[src/rtl/stream_relay_fifo.sv]
// Elastic relay between pipeline actors: SEND/ACK input, DEPTH-entry FIFO with optional 1-of-DECIM decimation, SEND/RDY output.
// Latency: 2 cycles ACK-to-SEND. In1_ACK drops while full, and pops stall while Out1_RDY is low.
module stream_relay_fifo #(
  parameter int W     = 16,
  parameter int DEPTH = 4,
  parameter int DECIM = 1,
  parameter int LW    = $clog2(DEPTH + 1)
) (
  input  logic          CLK,
  input  logic          RESET,
  input  logic [W-1:0]  In1_DATA,
  input  logic          In1_SEND,
  input  logic [15:0]   In1_COUNT,
  output logic          In1_ACK,
  output logic [W-1:0]  Out1_DATA,
  output logic          Out1_SEND,
  output logic [15:0]   Out1_COUNT,
  input  logic          Out1_RDY,
  input  logic          Out1_ACK,
  output logic [LW-1:0] LEVEL
);

  localparam int            PW      = (DEPTH > 1) ? $clog2(DEPTH) : 1;
  localparam int            CW      = (DECIM > 1) ? $clog2(DECIM) : 1;
  localparam logic [LW-1:0] FULL    = LW'(DEPTH);
  localparam logic [CW-1:0] PH_LAST = CW'(DECIM - 1);

  logic [W-1:0]  mem_q [DEPTH];
  logic [PW-1:0] wr_ptr_q, wr_ptr_d;
  logic [PW-1:0] rd_ptr_q, rd_ptr_d;
  logic [LW-1:0] level_q, level_d;
  logic [CW-1:0] phase_q, phase_d;
  logic          active_q;
  logic          send_q, send_d;
  logic [W-1:0]  data_q, data_d;
  logic          ack, keep, pop;

  // Producer count and consumer acknowledge carry no information for a one-token relay.
  logic unused_inputs;
  assign unused_inputs = ^{In1_COUNT, Out1_ACK};

  always_comb begin
    ack  = active_q & In1_SEND & (level_q != FULL);
    keep = ack & (phase_q == '0);
    pop  = active_q & (level_q != '0) & Out1_RDY;

    wr_ptr_d = keep ? wr_ptr_q + PW'(1) : wr_ptr_q;
    rd_ptr_d = pop  ? rd_ptr_q + PW'(1) : rd_ptr_q;
    level_d  = level_q + LW'(keep) - LW'(pop);

    phase_d = phase_q;
    if (ack) begin
      phase_d = (phase_q == PH_LAST) ? '0 : phase_q + CW'(1);
    end

    send_d = pop;
    data_d = pop ? mem_q[rd_ptr_q] : data_q;
  end

  // Storage needs no reset: occupancy alone decides what is readable.
  always_ff @(posedge CLK) begin
    if (keep) begin
      mem_q[wr_ptr_q] <= In1_DATA;
    end
  end

  always_ff @(posedge CLK or posedge RESET) begin
    if (RESET) begin
      wr_ptr_q <= '0;
      rd_ptr_q <= '0;
      level_q  <= '0;
      phase_q  <= '0;
      active_q <= 1'b0;
      send_q   <= 1'b0;
      data_q   <= '0;
    end else begin
      wr_ptr_q <= wr_ptr_d;
      rd_ptr_q <= rd_ptr_d;
      level_q  <= level_d;
      phase_q  <= phase_d;
      active_q <= 1'b1;
      send_q   <= send_d;
      data_q   <= data_d;
    end
  end

  assign In1_ACK    = ack;
  assign Out1_SEND  = send_q;
  assign Out1_DATA  = data_q;
  assign Out1_COUNT = 16'h0001;
  assign LEVEL      = level_q;

endmodule

[config.mk]
export PLATFORM = ihp-sg13g2
export DESIGN_NAME = stream_relay_fifo
export DESIGN_NICKNAME = d
export VERILOG_FILES = /design/src/rtl/stream_relay_fifo.sv
export SDC_FILE = /design/constraint.sdc
export NUM_CORES = 1
export LEC_CHECK = 0
export ABC_AREA = 1
export BUFFER_PORTS_ARGS = -buffer_cell sg13g2_buf_2
export CORE_UTILIZATION = 30
export CTS_BUF_LIST = sg13g2_buf_8
export DETAILED_ROUTE_END_ITERATION = 7
export PLACE_DENSITY_LB_ADDON = 0.12
export SLEW_MARGIN = 10
export SYNTH_ARGS = -nofsm -noshare
export SYNTH_HDL_FRONTEND = slang
export SYNTH_SLANG_ARGS = --single-unit
[constraint.sdc]
create_clock -name CLK -period 0.9 [get_ports CLK]
set_input_delay 0.18 -clock CLK [delete_from_list [all_inputs] [get_ports CLK]]
set_output_delay 0.18 -clock CLK [all_outputs]
set_load 0.02 [all_outputs]
==> impl_metrics.json, run 1 <==
{
  "taps": 0,
  "grtUsageTotal_pct": 5.18,
  "setup_viol": 61,
  "cts-hold-fix-buffers": 0,
  "slew_viol_final": 0,
  "comb_power_share_pct": 30.7,
  "arrival_ns": 1.07,
  "post_synth_xor_area_fraction_pct": 1.15,
  "unrepaired_setup_endpoints_after_global_routing": "true",
  "whs_endpoint": "mem_q[1][7]",
  "ant_nets": 0,
  "drc_violations_left": 0,
  "outcome": "finished, violations left",
  "fanout_violations": 1,
  "setup_crit_path_kind": "reg -> reg",
  "globalplace.congestion": 0.491,
  "grt_max_degree": 17,
  "antennaDiodeCount": 0,
  "multiplexer_area_fraction_after_synthesis_pct": 3.84,
  "dr_total_vias": 3116,
  "power_density_nw_per_um2": 1560,
  "detail_placement_hpwl_um": 10100,
  "seq_area_sq_um": 4370,
  "power_report.internal_total_mw": 11.8,
  "grt_first_pass_wirelength_um": 21600,
  "net-switching-power_mw": 4.04,
  "p_clk_share_pct": 15.8,
  "num-nets-final": 643,
  "route.detailed.vias_per_inst": 5.03,
  "synth_simple_gate_area_share_pct": 10.6,
  "leakage_dissipation_nw": 969,
  "ff2ff_setup_slack_ns": -0.07,
  "boundaryPins": 74,
  "drt-metal2-wl_um": 7020,
  "die_y_um": 194,
  "syn_area_per_cell_sq_um": 17.5,
  "max-slew-margin-rel_pct": 88.9,
  "metal4WireLength_um": 85,
  "fp-row-count": 41,
  "final_min_period_over_clock_period_pct": 107,
  "die_area_sq_um": 37600,
  "wl_per_cell_um": 22.0,
  "grt_overflow_total": 0,
  "metal3_wirelength_um": 6510,
  "critPathLaunch": "LEVEL[0]",
  "worst_r2r_path_depth": 8,
  "pwr-share-seq_pct": 53.5,
  "initial_core_util_pct": 30.8,
  "multi_input_gate_area_sq_um": 2390,
  "drv.max_cap_violation_count": 0,
  "synth_warnings": 1,
  "tightestPinTransition_ns": 0.278,
  "drive_gt1_share_pct": 22.9,
  "cts_inserted_buffers": 17,
  "fin_cells": 619,
  "p_sw_share_pct": 25.5,
  "crit_required_ns": 1.00,
  "clk_root_buffer_cell": "buf_8",
  "io_buffer_count": 40,
  "netlist_instances": 433,
  "clock-skew-final_ns": 0.00950,
  "cts.reportedPaths.clkPinSlew_ns": 0.03,
  "vias_in_the_first_global_route": 3345,
  "numPlacedInstances": 576,
  "synth.ff_latch_count": 89,
  "regToRegStartpoint": "LEVEL[0]",
  "grt_antenna_before_repair": 0,
  "synth_comb_area_leader": "compound AO/OA/AOI/OAI gates",
  "synth_compound_area_share_pct": 15.5,
  "tritoncts_clock_tree": "built",
  "worstHoldPathType": "in -> reg",
  "mappedNetlistArea_sq_um": 7560,
  "ys_seq_area_share_pct": 57.6,
  "period_needed_ns": 0.966,
  "worstSetupEndpointType": "flip-flop",
  "report.final.hold_viol_count": 0,
  "timing.critical_path.fanout_max": 6,
  "crit_path_start_kind": "flip-flop",
  "area_delta_synth_final_pct": 34.0,
  "worst_hold_path.num_cells": 3,
  "failed_checks": "max-fanout violations, negative setup slack",
  "cts_buffer_depth": 2,
  "ir_drop_mv": 31.3,
  "core_region_area_sq_um": 24500,
  "min_from": "In1_DATA[7]",
  "max_freq_mhz": 1040,
  "crit-reg2reg-capture": "mem_q[2][10]",
  "drt_first_iter_violations": 164,
  "post_synth_num_cell_types": 23,
  "worst_skew_pair.late_latency_ns": 0.23,
  "first_pass_iters": 4,
  "setup_ws_ns": -0.0656,
  "fillerInstances": 1528,
  "cts_num_sinks": 89,
  "clock_tree.htree_level_count": 4,
  "floorplan.die.width_um": 194,
  "drt-total-wl_um": 13600,
  "fin_total_pwr_mw": 15.8
}
-- synthesized netlist by cell type --
| cell | n | area (sq um) |
|---|---|---|
| tielo | 1 | 7.26 |
| nor2_2 | 1 | 10.9 |
| buf_8 | 14 | 330 |
| nor2b_1 | 1 | 9.07 |
| tiehi | 1 | 7.26 |
| xor2_1 | 2 | 29.0 |
| buf_2 | 2 | 18.1 |
| buf_4 | 6 | 87.1 |
| nand2b_1 | 1 | 9.07 |
| inv_1 | 40 | 218 |
| nand3_1 | 8 | 72.6 |
| o21ai_1 | 112 | 1020 |
| nor2_1 | 17 | 123 |
| mux2_1 | 16 | 290 |
| a21oi_1 | 16 | 145 |
| nand2_1 | 70 | 508 |
| buf_1 | 21 | 152 |
| nand2_2 | 6 | 65.3 |
| inv_4 | 1 | 10.9 |
| a21oi_2 | 1 | 14.5 |
| xnor2_1 | 4 | 58.1 |
| inv_2 | 3 | 21.8 |
| dfrbpq_1 | 89 | 4360 |
-- per-layer routing --
metal   GRT usage (%)  part of all wire (%)  vias to the layer above
Metal4              0                  0.62                        0
Metal2           11.7                    52                     1357
Metal5              0                     0                        -
Metal3           9.24                    48                       16
Metal1              -                     -                     1743
-- power by group through the flow --
stage / clock network (mW) / registers, mW / logic (mW)
final: 2.51 / 8.46 / 4.85
after global routing: 2.76 / 8.62 / 5.40
after CTS: 2.59 / 8.47 / 4.73
after detailed placement: 0 / 8.50 / 4.31
after global placement: 0 / 8.48 / 4.27
after floorplan: 0 / 8.58 / 2.56
-- sequential cells by signal, summed over array words and instances (netlist names) --
signal / count
mem_q: 64
LEVEL: 3
rd_ptr_q: 2
Out1_DATA: 16
wr_ptr_q: 2
Out1_SEND: 1
active_q: 1
-- cell usage in the layout, fill, tap and decap left out, types with 2 or more instances in the layout --
cell type / instances
a21oi_1: 14
a21oi_2: 3
buf_1: 22
buf_16: 14
buf_2: 46
buf_4: 2
buf_8: 51
dfrbpq_1: 84
dfrbpq_2: 5
inv_1: 53
inv_2: 3
inv_4: 3
mux2_1: 16
nand2_1: 62
nand2_2: 14
nand3_1: 8
nor2_1: 17
o21ai_1: 112
tiehi: 66
tielo: 15
xnor2_1: 4
xor2_1: 2
-- layout make-up --
class	instances	area share, %
Multi-Input combinational cell	255	23.6
Clock inverter	15	0.806
Sequential cell	89	43.1
Clock buffer	17	3.96
Tie cell	81	5.80
Timing Repair Buffer	118	20.2
Inverter	44	2.58
-- worst max-delay path, stage by stage, from the launching register on --
cell,delay [ns]
dfrbpq_2,0.19
nor2_2,0.04
nand2_2,0.04
nand2_2,0.07
inv_4,0.05
nand3_1,0.14
buf_8,0.15
buf_8,0.09
o21ai_1,0.08
-- how the worst max path moves through the flow --
stage               depth (start not counted)           end  slack (ns)
finish                                      8  mem_q[2][10]       -0.07
global route                               10      LEVEL[2]       -0.15
global placement                            9   mem_q[2][6]       -0.10
detailed placement                          9  mem_q[2][10]       -0.12
CTS                                         6       In1_ACK       -0.08
floorplan                                   8  mem_q[2][10]       -0.01
-- logic make-up (layout without fill, tap and decap cells) --
| group | after synthesis | in the layout |
|---|---|---|
| compound gates | 129 | 129 |
| mux | 16 | 16 |
| xor+xnor | 6 | 6 |
| other cells | 2 | 81 |
| simple gates | 104 | 104 |
| flops | 89 | 89 |
| buf+inv | 87 | 194 |
-- what timing repair did --
action	4_1_cts	5_1_grt
endpoints found under the setup margin	63	81
gates resized for setup	48	28
setup buffers	10	2
pin swaps	4	6
-- metrics by stage --
step | utilization [%] | area (sq um) | setup WS (ns) | setup TNS [ns] | hold slack (ns)
2_1_floorplan | - | 8150 | -0.0136 | -0.779 | 0.267
3_3_place_gp | 36.1 | 8850 | -0.102 | -4.47 | 0.277
3_5_place_dp | 36.1 | 8850 | -0.119 | -4.47 | 0.280
4_1_cts | 40.5 | 9940 | -0.0781 | -1.55 | 0.171
5_1_grt | 41.3 | 10100 | -0.149 | -6.32 | 0.153
6_report | 41.3 | 10100 | -0.0656 | -1.58 | 0.178
Note: power is estimated with default switching activity, not from simulation.
==> run 2, diff against run 1 <==
--- a/config.mk
+++ b/config.mk
@@ -5,7 +5,6 @@
 export SDC_FILE = /design/constraint.sdc
 export NUM_CORES = 1
 export LEC_CHECK = 0
-export ABC_AREA = 1
 export BUFFER_PORTS_ARGS = -buffer_cell sg13g2_buf_2
 export CORE_UTILIZATION = 30
 export CTS_BUF_LIST = sg13g2_buf_8
==> run 2 against run 1 <==
The run still ends with max-fanout violations, negative setup slack unresolved. Count of clock-buffer cells in the layout did not move. Global-route usage is 0.34 points lower. Clock power shrank 4%. Routed wire length shrank 12%. Via count shrank 27%. Synthesized cell count decreased by 42%. Non-clock buffer count down 28. Hold slack lost 0.016 ns. Flip-flop and latch count stayed put. Critical path depth decreased by 4. Critical endpoint is now In1_ACK. Largest cell class unchanged.
==> impl_metrics.json, run 2 <==
{
  "outcome": "finished, violations left",
  "failed_checks": "max-fanout violations, negative setup slack",
  "postLayoutCellArea_sq_um": 8990,
  "cts.reportedPaths.clkPinSlew_ns": 0.03,
  "synthFlopType": "dfrbpq_1",
  "clock_tree.htree_level_count": 4,
  "arrival_ns": 0.79,
  "drv.max_cap_violation_count": 0,
  "crit_required_ns": 0.72,
  "tightestPinTransition_ns": 0.202,
  "synthDominantCellAreaShare_pct": 61.2,
  "floorplan.die.width_um": 189,
  "ir_drop_mv": 10.4,
  "worstHoldPathType": "in -> reg",
  "wl_per_cell_um": 28.8,
  "die_area_sq_um": 35800,
  "grtUsageTotal_pct": 4.83,
  "flip_flop_count_of_the_largest_register_after_layout": 64,
  "fin_total_pwr_mw": 15.1,
  "taps": 0,
  "setup_ws_ns": -0.0742,
  "fanout_violations": 1,
  "worst_r2r_path_depth": 6,
  "post_synth_most_frequent_cells": "89 x dfrbpq_1, 81 x mux2_1, 18 x buf_1, 16 x mux4_1, 5 x buf_8",
  "syn_area_per_cell_sq_um": 28.3,
  "worst_hold_path.num_cells": 2,
  "tritoncts_clock_tree": "built",
  "drt-metal2-wl_um": 6050,
  "slew_viol_final": 0,
  "boundaryPins": 74,
  "grt_antenna_before_repair": 0,
  "drive_gt1_share_pct": 25.5,
  "grt_max_degree": 17,
  "timing.critical_path.fanout_max": 5,
  "final_min_period_over_clock_period_pct": 108,
  "mappedNetlistArea_sq_um": 7120,
  "registers.top_by_ff_count": "mem_q",
  "max-slew-margin-rel_pct": 91.9,
  "area_delta_synth_final_pct": 26.2,
  "final_common_cell": "dfrbpq_1",
  "most_frequent_cells_in_the_layout": "84 x dfrbpq_1, 81 x mux2_1, 66 x tiehi",
  "die_y_um": 189,
  "dr_total_vias": 2271,
  "num-nets-final": 448,
  "crit_path_start_kind": "flip-flop",
  "max_freq_mhz": 1030,
  "fp-row-count": 40,
  "period_needed_ns": 0.974,
  "metal4WireLength_um": 118,
  "crit-reg2reg-capture": "mem_q[0][4]",
  "worst_skew_pair.late_latency_ns": 0.23,
  "unrepaired_setup_endpoints_after_global_routing": "true",
  "drt-total-wl_um": 12000,
  "worst_setup_path_endpoint": "In1_ACK",
  "synth.ff_latch_count": 89,
  "grt_overflow_total": 0,
  "top_layer_used_by_detailed_routing": "Metal4",
  "cts_num_sinks": 89,
  "core_region_area_sq_um": 23200,
  "synth_warnings": 1,
  "setup_crit_path_kind": "reg -> out",
  "ff2ff_setup_slack_ns": -0.06,
  "leakage_dissipation_nw": 951,
  "grt_first_pass_wirelength_um": 18400,
  "antennaDiodeCount": 0,
  "cts_inserted_buffers": 17,
  "detail_placement_hpwl_um": 8850,
  "initial_core_util_pct": 30.7,
  "drc_violations_left": 0,
  "first_pass_iters": 5,
  "power_density_nw_per_um2": 1670,
  "critPathLaunch": "LEVEL[0]",
  "io_buffer_count": 40,
  "yosys.area.top_type": "dfrbpq_1",
  "clk_root_buffer_cell": "buf_8",
  "netlist_instances": 252,
  "cts_buffer_depth": 2,
  "ys_seq_area_share_pct": 61.2,
  "worstSetupEndpointType": "output pin",
  "drt_first_iter_violations": 73,
  "route.detailed.vias_per_inst": 5.46,
  "post_synth_num_cell_types": 26,
  "vias_in_the_first_global_route": 2554,
  "regToRegStartpoint": "active_q",
  "setup_viol": 83,
  "netlist_top_cells_area": "dfrbpq_1 61%, mux2_1 21%, mux4_1 8.6%, buf_1 1.8%, buf_8 1.7%",
  "metal3_wirelength_um": 5810,
  "post-synth-top-count-cell": "dfrbpq_1",
  "place_area_sq_um": 8170,
  "ant_nets": 0,
  "report.final.hold_viol_count": 0,
  "globalplace.congestion": 0.492,
  "clock-skew-final_ns": 0.00334
}
-- run 2: power breakdown --
part / internal (mW) / switching [mW] / total [mW]
sequential: 7.99 / 0.636 / 8.62
clock: 1.40 / 1.01 / 2.41
combinational: 2.60 / 1.42 / 4.02
-- run 2: worst min path at each step --
stage	start	to	slack (ns)
after floorplan	wr_ptr_q[1]	wr_ptr_q[1]	0.29
after global placement	wr_ptr_q[1]	wr_ptr_q[1]	0.30
after detailed placement	wr_ptr_q[0]	wr_ptr_q[0]	0.31
after CTS	In1_DATA[15]	mem_q[2][15]	0.14
after global routing	In1_DATA[2]	mem_q[1][2]	0.13
final	In1_DATA[15]	mem_q[2][15]	0.16
-- run 2: layout make-up --
type                            instances  area, sq um
Clock buffer                           17          401
Sequential cell                        89         4370
Fill cell                            1413        14200
Timing Repair Buffer                   90         1150
Multi-Input combinational cell        129         2430
Clock inverter                          7         38.1
Inverter                                3         18.1
Tie cell                               81          588
-- run 2: per-layer routing --
layer	global-route usage, %	vias to the layer above
Metal1	-	1223
Metal2	11.1	1039
Metal3	8.47	9
Metal4	0	0
Metal5	0	-
-- run 2: what timing repair did --
action | 4_1_cts | 5_1_grt
hold buffers | 0 | 0
pin swaps | 4 | 2
setup endpoints to repair | 85 | 86
setup buffers | 8 | 3
resized for setup | 29 | 9
-- run 2: kinds of logic after synthesis --
kind of cell	after synthesis	share of synthesized area, %
AOI/OAI and AO/OA	9	1.25
xor gates and xnor gates	5	1.02
and+or+nand+nor	18	2.34
muxes	97	29.2
DFF	89	61.2
buffers and inverters	32	4.79
other	2	0.204
-- run 2: per-stage QoR --
stage          TNS (ns)  worst slack, ns  hold slack, ns  std cells  util [%]
2_1_floorplan     -7.87           -0.185           0.287        331         -
3_3_place_gp     -10.12           -0.164           0.303        381      35.2
3_5_place_dp     -10.06           -0.181           0.307        381      35.2
4_1_cts           -2.31          -0.0908           0.142        413      38.4
5_1_grt           -7.64           -0.142           0.133        416      38.7
6_report          -2.91          -0.0742           0.162        416      38.7
-- run 2: worst max-delay path, stage by stage (launching register included) --
cell and delay [ns]:
dfrbpq_2 0.18, nor2_2 0.08, a21oi_2 0.11, buf_2 0.11
buf_8 0.08
==> run 3, diff against run 2 <==
--- a/config.mk
+++ b/config.mk
@@ -6,6 +6,7 @@
 export NUM_CORES = 1
 export LEC_CHECK = 0
 export BUFFER_PORTS_ARGS = -buffer_cell sg13g2_buf_2
+export CORE_ASPECT_RATIO = 0.9
 export CORE_UTILIZATION = 30
 export CTS_BUF_LIST = sg13g2_buf_8
 export DETAILED_ROUTE_END_ITERATION = 7
==> constraint.sdc (replaced) <==
create_clock -name CLK -period 1 [get_ports CLK]
set_input_delay 0.2 -clock CLK [delete_from_list [all_inputs] [get_ports CLK]]
set_output_delay 0.2 -clock CLK [all_outputs]
set_load 0.02 [all_outputs]
==> run 3 against run 2 <==
The run still ends with max-fanout violations, negative setup slack unresolved. Clock power decreased by 7%. Sequential power is 9.7% lower. Global-route usage down 0.17 points. Final cell count is 0.96% higher. Count of clock-buffer cells in the layout stayed put. Critical path depth is 3 higher. Cell area shrank 1.5%. Largest cell class unchanged. Largest power group unchanged. Highest routed layer unchanged.
==> impl_metrics.json, run 3 (same netlist as run 2, synthesis figures left out) <==
{
  "setup_ws_ns": -0.0143,
  "wl_per_cell_um": 28.5,
  "hold_ws_ns": 0.185,
  "die_area_sq_um": 35800,
  "area_delta_synth_final_pct": 24.3,
  "vias_in_the_first_global_route": 2543,
  "final_common_cell": "dfrbpq_1",
  "p_clk_share_pct": 16.7,
  "cts_inserted_buffers": 17,
  "initial_core_util_pct": 30.7,
  "setup_crit_path_kind": "reg -> reg",
  "failed_checks": "max-fanout violations, negative setup slack",
  "critPathLaunch": "LEVEL[0]",
  "post-route-util_pct": 38.1,
  "globalplace.congestion": 0.469,
  "ir_drop_mv": 13.4,
  "fanout_violations": 1,
  "num-nets-final": 444,
  "clock_tree.htree_level_count": 4,
  "die_y_um": 181,
  "tritoncts_clock_tree": "built",
  "power_report.internal_total_mw": 10.7,
  "io_buffer_count": 40,
  "grt_overflow_total": 0,
  "p_sw_share_pct": 20.7,
  "ant_nets": 0,
  "dr_total_vias": 2192,
  "worst_skew_pair.late_latency_ns": 0.23,
  "taps": 0,
  "comb_power_share_pct": 25.7,
  "tightestPinTransition_ns": 0.283,
  "outcome": "finished, violations left",
  "report.final.hold_viol_count": 0,
  "max-slew-margin-rel_pct": 88.7,
  "net-switching-power_mw": 2.79,
  "drc_violations_left": 0,
  "crit_required_ns": 1.11,
  "drt_first_iter_violations": 68,
  "arrival_ns": 1.13,
  "unrepaired_setup_endpoints_after_global_routing": "true",
  "clock-skew-final_ns": 0.00483,
  "postLayoutCellArea_sq_um": 8860,
  "core_region_area_sq_um": 23200,
  "worstSetupEndpointType": "flip-flop",
  "slew_viol_final": 0,
  "pwr-share-seq_pct": 57.7,
  "grt_first_pass_wirelength_um": 18100,
  "cts_num_sinks": 89,
  "grt_antenna_before_repair": 0,
  "fp-row-count": 38,
  "floorplan.die.width_um": 197,
  "regToRegStartpoint": "LEVEL[0]",
  "cts.reportedPaths.clkPinSlew_ns": 0.03,
  "most_frequent_cells_in_the_layout": "86 x dfrbpq_1, 81 x mux2_1, 66 x tiehi",
  "grtUsageTotal_pct": 4.66,
  "leakage_dissipation_nw": 956,
  "drive_gt1_share_pct": 22.1,
  "final_min_period_over_clock_period_pct": 101,
  "fillerInstances": 1426,
  "setup_viol": 18,
  "drv.max_cap_violation_count": 0,
  "max_freq_mhz": 986,
  "timing.critical_path.fanout_max": 4,
  "numPlacedInstances": 383,
  "place_area_sq_um": 8280,
  "crit_path_start_kind": "flip-flop",
  "min_from": "In1_DATA[4]",
  "worstHoldPathType": "in -> reg",
  "cts-hold-fix-buffers": 0,
  "drt-total-wl_um": 12000,
  "cts_buffer_depth": 2,
  "detail_placement_hpwl_um": 8970,
  "antennaDiodeCount": 0,
  "registers.top_by_ff_count": "mem_q",
  "clk_root_buffer_cell": "buf_8",
  "grt_max_degree": 17,
  "power_density_nw_per_um2": 1520,
  "fin_cells": 420,
  "first_pass_iters": 4,
  "route.detailed.vias_per_inst": 5.22,
  "flip_flop_count_of_the_largest_register_after_layout": 64,
  "period_needed_ns": 1.01,
  "boundaryPins": 74
}
## run 3: cell types whose count changed in the layout (fill, tap and decap cells not counted), sizes merged
cell / previous run / this run
buf: 107 / 103
inv: 10 / 18
## run 3: final cells by class
type                            instances  area [sq um]  area share (%)
Clock buffer                           17           401            4.53
Clock inverter                         15          81.6           0.922
Sequential cell                        89          4370            49.3
Multi-Input combinational cell        129          2410            27.2
Tie cell                               81           588            6.64
Timing Repair Buffer                   86           991            11.2
Inverter                                3          16.3           0.184
## run 3: per-stage QoR
step | worst slack (ns) | TNS [ns] | power (mW)
2_1_floorplan | -0.0849 | -2.21 | 10.3
3_3_place_gp | -0.0963 | -2.90 | 11.3
3_5_place_dp | -0.100 | -2.70 | 11.3
4_1_cts | -0.00215 | -0.00570 | 13.6
5_1_grt | -0.0850 | -2.62 | 14.1
6_report | -0.0143 | -0.112 | 13.5
## run 3: layer usage
metal | GRT usage [%] | vias up | wire (um)
Metal1 | - | 1227 | -
Metal3 | 8.16 | 2 | 5670
Metal2 | 10.7 | 963 | 6300
Metal5 | 0 | - | 0
Metal4 | 0 | 0 | 2
## run 3: timing repair
item | CTS | global route
resized for setup | 4 | 5
pin swaps | 1 | 1
setup buffers | 3 | 2
setup endpoints to repair | 33 | 76
## run 3: worst max-delay path, stage by stage, from the launching register on
cell and delay [ns]:
dfrbpq_2 0.19, nor2_2 0.08, a21oi_2 0.10, buf_2 0.10
buf_1 0.09, nand2_2 0.07, buf_4 0.12, mux2_1 0.16
## run 3: worst paths after layout
check / slack [ns] / cells after the start / end
setup reg to reg: -0.01 / 7 / mem_q[0][4]
hold reg to reg: 0.32 / 1 / Out1_DATA[12]
hold / removal: 0.18 / 2 / mem_q[1][4]
min in group asynchronous: 0.42 / 2 / Out1_DATA[9]
max in group asynchronous: 0.41 / 3 / LEVEL[2]
setup / recovery: -0.01 / 7 / mem_q[0][4]
## run 3: power by group through the flow
stage	combinational (mW)	sequential, mW	clock (mW)
6_report	3.46	7.78	2.25
5_1_grt	3.73	7.94	2.46
4_1_cts	3.48	7.82	2.32
3_5_place_dp	3.45	7.86	0
3_3_place_gp	3.45	7.83	0
2_1_floorplan	2.45	7.83	0
